### src/rtl/rf_pkg.sv
// Shared FunSel encodings and the register next-value function for param_register_file.
package rf_pkg;

  localparam int unsigned RF_MAX_W = 64;

  typedef logic [2:0]          funsel_t;
  typedef logic [RF_MAX_W-1:0] rf_word_t;

  localparam funsel_t FS_DEC  = 3'b000;
  localparam funsel_t FS_INC  = 3'b001;
  localparam funsel_t FS_LOAD = 3'b010;
  localparam funsel_t FS_CLR  = 3'b011;
  localparam funsel_t FS_LDB0 = 3'b100;
  localparam funsel_t FS_LDBK = 3'b101;
  localparam funsel_t FS_LDHS = 3'b110;
  localparam funsel_t FS_HOLD = 3'b111;

  // Evaluated at RF_MAX_W and truncated by the caller; every operation is
  // modular or byte-aligned, so truncation yields the WIDTH-bit result.
  function automatic rf_word_t next_q(input rf_word_t q, input rf_word_t i, input funsel_t funsel);
    rf_word_t r;
    case (funsel)
      FS_DEC:  r = q - rf_word_t'(1);
      FS_INC:  r = q + rf_word_t'(1);
      FS_LOAD: r = i;
      FS_CLR:  r = '0;
      FS_LDB0: r = {{(RF_MAX_W-8){1'b0}}, i[7:0]};
      FS_LDBK: r = {q[RF_MAX_W-1:8], i[7:0]};
      FS_LDHS: r = {{(RF_MAX_W-16){i[15]}}, i[15:0]};
      default: r = q;
    endcase
    return r;
  endfunction

endpackage

### src/rtl/rf_cell.sv
// One register of the file: async-reset storage with enable and FunSel update,
// exposing both the current value and the value it will take at the next edge.
module rf_cell
  import rf_pkg::*;
#(
  parameter int unsigned WIDTH = 32
) (
  input  logic             clk,
  input  logic             rst,
  input  logic             en,
  input  funsel_t          funsel,
  input  logic [WIDTH-1:0] d_in,
  output logic [WIDTH-1:0] q,
  output logic [WIDTH-1:0] q_next
);

  logic [WIDTH-1:0] val_q;
  logic [WIDTH-1:0] val_d;
  rf_word_t         q_ext;
  rf_word_t         i_ext;

  always_comb begin
    q_ext              = '0;
    q_ext[WIDTH-1:0]   = val_q;
    i_ext              = '0;
    i_ext[WIDTH-1:0]   = d_in;
    val_d              = val_q;
    if (en) begin
      val_d = WIDTH'(next_q(q_ext, i_ext, funsel));
    end
  end

  always_ff @(posedge clk or posedge rst) begin
    if (rst) begin
      val_q <= '0;
    end else begin
      val_q <= val_d;
    end
  end

  assign q      = val_q;
  assign q_next = val_d;

endmodule

### src/rtl/param_register_file.sv
// NUM_GP general-purpose plus NUM_SCR scratch registers on one shared input bus,
// with two registered read ports and optional write-bypass.
module param_register_file
  import rf_pkg::*;
#(
  parameter int unsigned WIDTH   = 32,
  parameter int unsigned NUM_GP  = 4,
  parameter int unsigned NUM_SCR = 4,
  parameter int unsigned BYPASS  = 0,
  parameter int unsigned SEL_W   = $clog2(NUM_GP + NUM_SCR)
) (
  input  logic               clock,
  input  logic               reset,
  input  logic [WIDTH-1:0]   i,
  input  logic [NUM_GP-1:0]  RegSel,
  input  logic [NUM_SCR-1:0] ScrSel,
  input  logic [2:0]         FunSel,
  input  logic [SEL_W-1:0]   OutASel,
  input  logic [SEL_W-1:0]   OutBSel,
  output logic [WIDTH-1:0]   OutA,
  output logic [WIDTH-1:0]   OutB
);

  localparam int unsigned NUM_REGS  = NUM_GP + NUM_SCR;
  localparam int unsigned SEL_DEPTH = 1 << SEL_W;

  logic [NUM_REGS-1:0] en;
  logic [WIDTH-1:0]    cur    [NUM_REGS];
  logic [WIDTH-1:0]    nxt    [NUM_REGS];
  logic [WIDTH-1:0]    rd_src [SEL_DEPTH];

  logic [WIDTH-1:0] outa_q;
  logic [WIDTH-1:0] outa_d;
  logic [WIDTH-1:0] outb_q;
  logic [WIDTH-1:0] outb_d;

  // Select masks are MSB-first (MSB = R1 / S1); the cell array is index-first.
  for (genvar g = 0; g < NUM_GP; g++) begin : g_gp_en
    assign en[g] = RegSel[NUM_GP-1-g];
  end

  for (genvar g = 0; g < NUM_SCR; g++) begin : g_scr_en
    assign en[NUM_GP+g] = ScrSel[NUM_SCR-1-g];
  end

  for (genvar g = 0; g < NUM_REGS; g++) begin : g_cell
    rf_cell #(
      .WIDTH (WIDTH)
    ) u_cell (
      .clk    (clock),
      .rst    (reset),
      .en     (en[g]),
      .funsel (FunSel),
      .d_in   (i),
      .q      (cur[g]),
      .q_next (nxt[g])
    );
  end

  // Read table padded to the full select range; unused slots read as zero,
  // which is the out-of-range behaviour without a separate compare.
  for (genvar g = 0; g < SEL_DEPTH; g++) begin : g_rd_src
    if (g < NUM_REGS) begin : g_valid
      assign rd_src[g] = (BYPASS != 0) ? nxt[g] : cur[g];
    end else begin : g_pad
      assign rd_src[g] = '0;
    end
  end

  always_comb begin
    outa_d = rd_src[OutASel];
    outb_d = rd_src[OutBSel];
  end

  always_ff @(posedge clock or posedge reset) begin
    if (reset) begin
      outa_q <= '0;
      outb_q <= '0;
    end else begin
      outa_q <= outa_d;
      outb_q <= outb_d;
    end
  end

  assign OutA = outa_q;
  assign OutB = outb_q;

endmodule

### config.mk
export PLATFORM = asap7
export DESIGN_NAME = param_register_file
export DESIGN_NICKNAME = d
export VERILOG_FILES = /design/src/rtl/rf_pkg.sv /design/src/rtl/rf_cell.sv /design/src/rtl/param_register_file.sv
export SDC_FILE = /design/constraint.sdc
export NUM_CORES = 1
export LEC_CHECK = 0
export ABC_AREA = 0
export ABC_CLOCK_PERIOD_IN_PS = 2410
export BUFFER_PORTS_ARGS = -buffer_cell BUFx3_ASAP7_75t_R
export CAP_MARGIN = 20
export CORE_ASPECT_RATIO = 0.6
export CORE_UTILIZATION = 55
export CORNER = WC
export DETAILED_ROUTE_END_ITERATION = 10
export HOLD_SLACK_MARGIN = 12.0
export PLACE_DENSITY = 0.7
export SYNTH_ARGS = -nofsm -noshare
export SYNTH_HDL_FRONTEND = slang
export SYNTH_SLANG_ARGS = --single-unit
### constraint.sdc
# times in ps, capacitances in fF
create_clock -name clock -period 2410 [get_ports clock]
set_clock_uncertainty 20 [all_clocks]
set_input_delay 482 -clock clock [delete_from_list [all_inputs] [get_ports clock]]
set_output_delay 482 -clock clock [all_outputs]
set_load 5 [all_outputs]
==> results of run 1 <==
==> Yosys cell counts, drive strengths merged, types with 52 or more instances <==
cell,count
AND3,146
NOR2,194
AO21,439
INV,400
OA211,245
DFFASRHQN,320
NAND2,328
OR5,79
AO32,264
XNOR2,101
OA21,249
BUF,667
AND2,159
AND4,232
AO221,52
OR4,118
OAI21,205
OR3,217
==> where the power goes <==
group | switching [uW] | internal, uW
Clock | 50.5 | 52.4
Combinational | 186 | 173
Sequential | 71.1 | 135
Total | 308 | 361
==> metal layers <==
layer	track usage [%]	part of all wire (%)	vias up
M1	-	-	16700
M2	42.4	32	26800
M3	30.1	43	5307
M4	10.4	23	412
M5	1.65	1.8	20
M6	0	0.082	0
M7	0	0	-
==> cell type report <==
cell class              instances  area (um2)  area share [%]
clock buffers                  31        7.60            1.41
clock inverters                 6        1.27           0.235
repair buffers                171        15.9            2.95
inverters                     400        17.8            3.29
tie cells                     320        14.0            2.59
flip-flops and latches        320         121            22.5
well taps                     223        6.50            1.21
multi-input cells            3370         355            65.8
==> state kept, by name, summed over array words and instances, names as in the netlist <==
signal	cells
OutA	32
OutB	32
g_cell.u_cell.q	256
==> kinds of logic (layout without fill, tap and decap cells) <==
logic type	Yosys count	count (layout)	share of synthesized area, %
other	1	320	0.00804
xor gates and xnor gates	101	101	3.00
DFF	320	320	22.3
buffers and inverters	1067	608	12.4
AOI/OAI and AO/OA	1655	1655	34.0
and+or+nand+nor	1606	1606	28.0
adders and majority gates	8	8	0.300
==> stage by stage <==
step           hold slack, ps  std cells  worst slack, ps
2_1_floorplan            72.8       5077              346
6_report                 87.7       4841              937
4_1_cts                  84.0       4840             1026
3_5_place_dp             83.7       4803              880
3_3_place_gp             81.3       4803              890
5_1_grt                  88.2       4841              946
==> critical path, delay by kind of cell <==
family / cells / cell delay (ps)
compound gates: 5 / 247
xor+xnor: 1 / 52
fa+ha+maj: 1 / 68
buf+inv: 5 / 419
simple gates: 2 / 207
==> final timing paths <==
kind,end,slack (ps),from,cells past startpoint
worst max-delay path,g_cell[5].u_cell.q[22],937,FunSel[0],14
worst min-delay path,g_cell[3].u_cell.q[30],88,g_cell[3].u_cell.q[30],1
worst max register to register,g_cell[1].u_cell.q[26],1696,g_cell[1].u_cell.q[1],9
worst min register to register,g_cell[3].u_cell.q[30],88,g_cell[3].u_cell.q[30],1
max in group asynchronous,g_cell[0].u_cell.q[14],1505,reset,5
min in group asynchronous,g_cell[6].u_cell.q[3],367,reset,2
==> placed cells by master (no fill, tap or decap), drive strengths merged, types with 217 or more instances in the layout <==
| master | instances |
|---|---|
| OA21 | 249 |
| TIEHI | 320 |
| DFFASRHQN | 320 |
| AO21 | 439 |
| OA211 | 245 |
| NAND2 | 328 |
| INV | 403 |
| OR3 | 217 |
| AO32 | 264 |
| AND4 | 232 |
==> results.ini, run 1 <==
[outcome]
status=finished, final reports clean

[cells_and_area]
final_nets=4663
final_cell_area_um2=540
diodes=0
final_util_pct=55.4
fill_cells=5392
syn_to_final_growth_pct=-0.826
drive_above_1_share_pct=23.4

[detailed_routing]
wirelength_um=17000
drt_iter0_drc=1699
dr_wl_m4_um=3870
routed-wl-m3_um=7280
drt_first_pass_iters=4
wl_m2_um=5500
wire_per_inst_um=3.51
vias=49300
drc=0
viasPerCell=10.2
ant_nets=0

[global_routing]
grt_pass1_vias=39300
track_usage_pct=17.1
grt_pass1_wl_um=24200
overflow=0
grt_start_max_net_pins=127

[timing]
finalCritPeriodShare_pct=61.1
setup_viol=0
max_freq_ghz=0.679
max-slew-margin-rel_pct=0.184
slew_violations=0
setup_tns_ps=0
rsz0062_at_grt=false
period_minus_slack_ps=1473
worst_pin_slew_ps=319
hold_viol_final=0

[clocking]
clockBufferDepth=3
hold_buffers=0
post_cts_resized=0
clock_tree.root_cell=BUFx8
clk_pin_slew_worst_paths_ps=27
insertion_delay_ps=144
htreeDepth=1
cts_made_buffers=21
post-cts-setup-buffer-count=0
cts.sink_count=320
cts_tree=built

[place]
hpwl_um=11900
place_area_um2=530
finalWeightedCongestion=0.630
port_buffers=114

[hold_path]
hp-class=reg2reg

[floorplanning]
die_x_um=42.6
start_util_pct=55.8
dieArea_um2=1120
pin_count=115
coreArea_um2=975
rows=89
die_h_um=26.4

[worst_setup_path]
path_cells=BUFx4 -> INVx4 -> OR3x2 -> INVx11 -> BUFx24 -> FAx1 -> INVx1 -> OR5x1 -> AO222x2 -> AO21x1 -> OA21x2 -> XNOR2x2 -> AO21x1 -> AO32x1
worstSetupPathType=in2reg
crit_slowest_cell=INVx4
start_kind=primary input
cpPeakStageDelay_ps=130
path_common_cell=AO21x1
cp_max_fo=69
worstPathRequired_ps=2490
worst-endpoint-arrival_ps=1553
crit_path_end_kind=flip-flop

[logic_synthesis]
synth_cell_types=43
syn_area_per_cell_um2=0.114
ys_async_sr_fraction_pct=100
ys_warn_count=1
synth_seq_cells=320
syn_area_um2=544
synth_area_leaders=DFFASRHQNx1 22%, BUFx2 8.4%, AO21x1 7.1%
syn_inst=4758
synth_top_cell_area_share_pct=22.3
yosysSeqAreaShare_pct=22.3
yosys.area.top_type=DFFASRHQNx1
yosys_most_used_dff=DFFASRHQNx1

[power]
fin_total_pwr_uw=674
p_leak_uw=5.29
p_per_area_nw_per_um2=1250
irDropWorstVdd_uv=647

[flow_run]
drv_cap=0

Power figures use the tool's default switching activity.
==> run 2: changes to the inputs <==
Settings changed: ABC_AREA 0 to 1, ABC_CLOCK_PERIOD_IN_PS 2410 to 1536.
Clock period 2410 ps to 1536 ps, I/O delays scaled along.
==> results.ini, run 2 <==
[place]
finalWeightedCongestion=0.691
placed_cells=5782
place_area_um2=610
hpwl_um=15100
pre_cts_ws_ps=323
port_buffers=114

[worst_setup_path]
worstPathRequired_ps=1619
cp_max_fo=81
crit_slowest_cell=BUFx5
worst-endpoint-arrival_ps=1194
crit_path_end_kind=flip-flop
start_kind=primary input
path_cells=BUFx3 -> NOR2x2 -> NAND2x2 -> BUFx5 -> BUFx6f -> XOR2x2 -> NOR2x1 -> NAND2x1 -> NOR2x1 -> NAND3x1 -> NAND2x1 -> AOI21x1 -> NAND2x1 -> AOI21x1
path_common_cell=NAND2x1
worstSetupPathType=in2reg
cpPeakStageDelay_ps=109

[clocking]
clockBufferDepth=3
cts.sink_count=320
clk_pin_slew_worst_paths_ps=23
htreeDepth=1
hold_buffers=0
insertion_delay_ps=147
post_cts_resized=0
cts_made_buffers=21
post-cts-setup-buffer-count=0
clock_tree.root_cell=BUFx8
cts_tree=built

[cells_and_area]
diodes=0
largest_register_ffs=256
layout_common_cells=742 x NOR2x1, 661 x INVx1, 623 x AO21x1
syn_to_final_growth_pct=4.40
mostFrequentLayoutCell=NOR2x1
final_nets=5631
final_util_pct=58.2
drive_above_1_share_pct=20.5
fin_cells=5820
final_cell_area_um2=619

[detailed_routing]
vias=50900
drt_first_pass_iters=5
routed-wl-m3_um=7540
drc=0
ant_nets=0
dr_wl_m4_um=4410
viasPerCell=8.74
drt_iter0_drc=1005
wl_m2_um=6990
wire_per_inst_um=3.30
wirelength_um=19200

[logic_synthesis]
synth_cell_types=27
syn_area_per_cell_um2=0.112
ys_async_sr_fraction_pct=100
synth_common_cells=742 x NOR2x1, 678 x INVx1, 623 x AO21x1, 545 x NAND2x1, 533 x AOI21x1
synth_seq_cells=320
synth_top_cell_area_share_pct=20.5
synth.most_common_cell=NOR2x1
syn_inst=5306
yosys.area.top_type=DFFASRHQNx1
synth_area_leaders=DFFASRHQNx1 20%, NOR2x1 11%, AOI21x1 10%
syn_area_um2=592
ys_warn_count=1
yosys_most_used_dff=DFFASRHQNx1
yosysSeqAreaShare_pct=20.5

[timing]
max-slew-margin-rel_pct=6.45
period_minus_slack_ps=1111
rsz0062_at_grt=false
slew_violations=0
hold_viol_final=0
setup_viol=0
worst_pin_slew_ps=299
max_freq_ghz=0.900
finalCritPeriodShare_pct=72.3
fin_ws_ps=425
setup_tns_ps=0

[global_routing]
grt_pass1_vias=40400
grt_start_max_net_pins=82
track_usage_pct=18.3
grt_pass1_wl_um=26800
overflow=0

[floorplanning]
start_util_pct=55.7
die_x_um=44.4
dieArea_um2=1220
rows=93
pin_count=115
coreArea_um2=1060
die_h_um=27.4

[flow_run]
drv_cap=0

[power]
irDropWorstVdd_uv=862
p_leak_uw=5.70
p_per_area_nw_per_um2=1740

[outcome]
status=finished, final reports clean

[hold_path]
hp-class=reg2reg

==> run 2: cell types whose count changed in the layout (fill, tap and decap cells not counted), moves of 232 or more <==
cell / change
NOR2x1: +548
AOI21x1: +482
XOR2x2: +276
INVx1: +266
AO32x1: -264
OAI21x1: +258
OA211x2: -234
AND4x1: -232
==> run 2: critical path, delay by kind of cell <==
kind                   cells  cell delay [ps]
AND/OR/NAND/NOR            8              385
buffers and inverters      3              262
XOR/XNOR                   1               86
AO/OA/AOI/OAI              2               42
==> run 2: worst paths after layout <==
kind                                        start                     end  slack, ps  cells past startpoint
setup / recovery                        FunSel[1]  g_cell[2].u_cell.q[24]        425                     14
hold / removal             g_cell[3].u_cell.q[15]  g_cell[3].u_cell.q[15]         66                      1
setup reg to reg            g_cell[5].u_cell.q[1]  g_cell[5].u_cell.q[28]        854                     12
hold reg to reg            g_cell[3].u_cell.q[15]  g_cell[3].u_cell.q[15]         66                      1
max in group asynchronous                   reset  g_cell[0].u_cell.q[20]        957                      4
min in group asynchronous                   reset  g_cell[5].u_cell.q[24]        185                      2
==> run 2: per-stage QoR <==
step           power, uW  hold slack [ps]
2_1_floorplan        796             60.3
3_3_place_gp         894             63.1
3_5_place_dp         899             65.6
4_1_cts             1060             65.6
5_1_grt             1110             66.7
6_report            1080             65.8
==> run 2: metal layers <==
layer / GRT usage, % / vias to the layer above / part of all wire [%]
M4: 12.4 / 326 / 23
M3: 29.3 / 5319 / 39
M1: - / 17500 / -
M7: 0 / - / 0
M2: 47.9 / 27700 / 36
M6: 0 / 0 / 0.052
M5: 1.46 / 16 / 1.4
==> run 2: layout make-up <==
cell class	instances	area [um2]
fill	6077	445
multi-input combinational	4044	421
sequential	320	121
inverter	678	30.2
timing repair buffer	187	16.4
tie	320	14.0
clock buffer	28	7.51
tap	233	6.79
clock inverter	10	0.919
==> run 2: where the power goes <==
| part | switching, uW | total (uW) | internal [uW] |
|---|---|---|---|
| Sequential | 50.7 | 264 | 212 |
| Clock | 82.4 | 166 | 83.3 |
| Combinational | 398 | 649 | 246 |
| Total | 531 | 1080 | 542 |
==> run 2: cells by family after synthesis <==
logic type,after synthesis,share of synthesized area [%]
flip-flops,320,20.5
AO/OA/AOI/OAI,2116,38.1
XOR/XNOR,283,7.66
AND/OR/NAND/NOR,1637,25.0
buffers and inverters,941,8.39
other,1,0.00738
adder cells (fa/ha/maj),8,0.276
==> run 3: changes to the inputs <==
Settings changed: ABC_CLOCK_PERIOD_IN_PS 1536 to 891, PLACE_DENSITY 0.7 to 0.73.
Clock period 1536 ps to 891 ps, I/O delays scaled along.
==> results.ini, run 3 (same netlist as run 2, synthesis figures left out) <==
[outcome]
status=finished, final reports clean

[clocking]
cts_made_buffers=21
hold_buffers=0
clk_pin_slew_worst_paths_ps=25
clockBufferDepth=3
post_cts_resized=0
post-cts-setup-buffer-count=0
clock_tree.root_cell=BUFx8
htreeDepth=1
insertion_delay_ps=142
cts_tree=built
cts.sink_count=320

[cells_and_area]
diodes=0
final_cell_area_um2=623
layout_common_cells=742 x NOR2x1, 661 x INVx1, 623 x AO21x1
largest_register_ffs=256
final_util_pct=58.6
mostFrequentLayoutCell=NOR2x1
final_nets=5677
fill_cells=5940
drive_above_1_share_pct=21.2
syn_to_final_growth_pct=5.20

[global_routing]
grt_start_max_net_pins=76
overflow=0
grt_pass1_vias=41100
track_usage_pct=18.6
grt_pass1_wl_um=27300

[power]
p_sw_share_pct=49.3
irDropWorstVdd_uv=1640
p_per_area_nw_per_um2=2980
pwr-share-seq_pct=24.3
pwr-share-clk_pct=15.4
fin_total_pwr_uw=1860
p_leak_uw=5.80
p_sw_uw=917
comb_power_share_pct=60.3
p_int_uw=938

[flow_run]
drv_cap=0

[timing]
max-slew-margin-rel_pct=9.66
finalCritPeriodShare_pct=81.7
slew_violations=0
rsz0062_at_grt=false
worst_pin_slew_ps=289
hold_viol_final=0
max_freq_ghz=1.37
setup_tns_ps=0
setup_viol=0
period_minus_slack_ps=728

[worst_setup_path]
start_kind=primary input
worstSetupPathType=in2reg
crit_path_end_kind=flip-flop
worstPathRequired_ps=972
reg2reg_depth=12
cp_max_fo=23
worst-endpoint-arrival_ps=808

[detailed_routing]
wire_per_inst_um=3.34
viasPerCell=8.78
drc=0
ant_nets=0
wl_m2_um=6830
wirelength_um=19600
routed-wl-m3_um=7540
vias=51500
dr_wl_m4_um=4780
drt_iter0_drc=1196
drt_first_pass_iters=6

[place]
port_buffers=114
place_area_um2=615
finalWeightedCongestion=0.695
hpwl_um=15400

[floorplanning]
coreArea_um2=1060
pin_count=115
die_h_um=27.4
start_util_pct=55.7
die_x_um=44.4
rows=93
dieArea_um2=1220

[hold_path]
hp-class=in2async

[run 3: final timing paths]
path                                        start                     end  slack [ps]
max                                     FunSel[2]  g_cell[2].u_cell.q[31]         163
max in group asynchronous                   reset   g_cell[2].u_cell.q[0]         556
min in group clock         g_cell[2].u_cell.q[14]  g_cell[2].u_cell.q[14]          65
min reg2reg                g_cell[2].u_cell.q[14]  g_cell[2].u_cell.q[14]          65
min                                         reset  g_cell[6].u_cell.q[24]          26
max reg2reg                g_cell[1].u_cell.q[12]  g_cell[1].u_cell.q[30]         238
[run 3: through the flow]
stage          hold slack, ps  cells  worst slack [ps]
5_1_grt                  25.9   5864               148
3_3_place_gp             62.4   5828              42.5
2_1_floorplan            60.3   5625              57.4
6_report                 26.2   5864               163
4_1_cts                  33.6   5864               177
3_5_place_dp             64.3   5828              31.9
[run 3: critical path: stages]
cell	delay (ps)
BUFx3	26
NOR2x2	23
NAND2x2	31
BUFx6f	46
BUFx5	69
BUFx2	88
XOR2x2	58
NOR2x1	30
NAND2x1	42
INVx1	32
NAND2x1	31
INVx1	22
AOI21x1	26
OAI21x1	24
AOI21x1	22
NAND2x1	21
AOI21x1	17
[run 3: cell type report]
class / instances / area [um2] / area share [%]
multi-input cells: 4044 / 421 / 67.6
clock buffers: 30 / 7.93 / 1.27
well taps: 233 / 6.79 / 1.09
flip-flops and latches: 320 / 121 / 19.5
repair buffers: 233 / 21.1 / 3.38
inverters: 678 / 30.2 / 4.85
tie cells: 320 / 14.0 / 2.25
clock inverters: 6 / 0.510 / 0.0819
[run 3: power groups by stage]
stage               logic (uW)  registers, uW  clock network, uW
finish                    1120            453                286
global route              1160            455                294
CTS                       1100            449                282
detailed placement        1090            454                  0
global placement          1080            454                  0
floorplan                  935            431                  0
[run 3: per-layer routing]
metal | global-route usage (%) | share of wire, % | vias to the layer above
M3 | 29.3 | 39 | 5798
M2 | 48.0 | 35 | 27500
M6 | 0.275 | 0.51 | 2
M1 | - | - | 17600
M7 | 0 | 0 | -
M4 | 14.0 | 24 | 443
M5 | 1.77 | 1.7 | 50
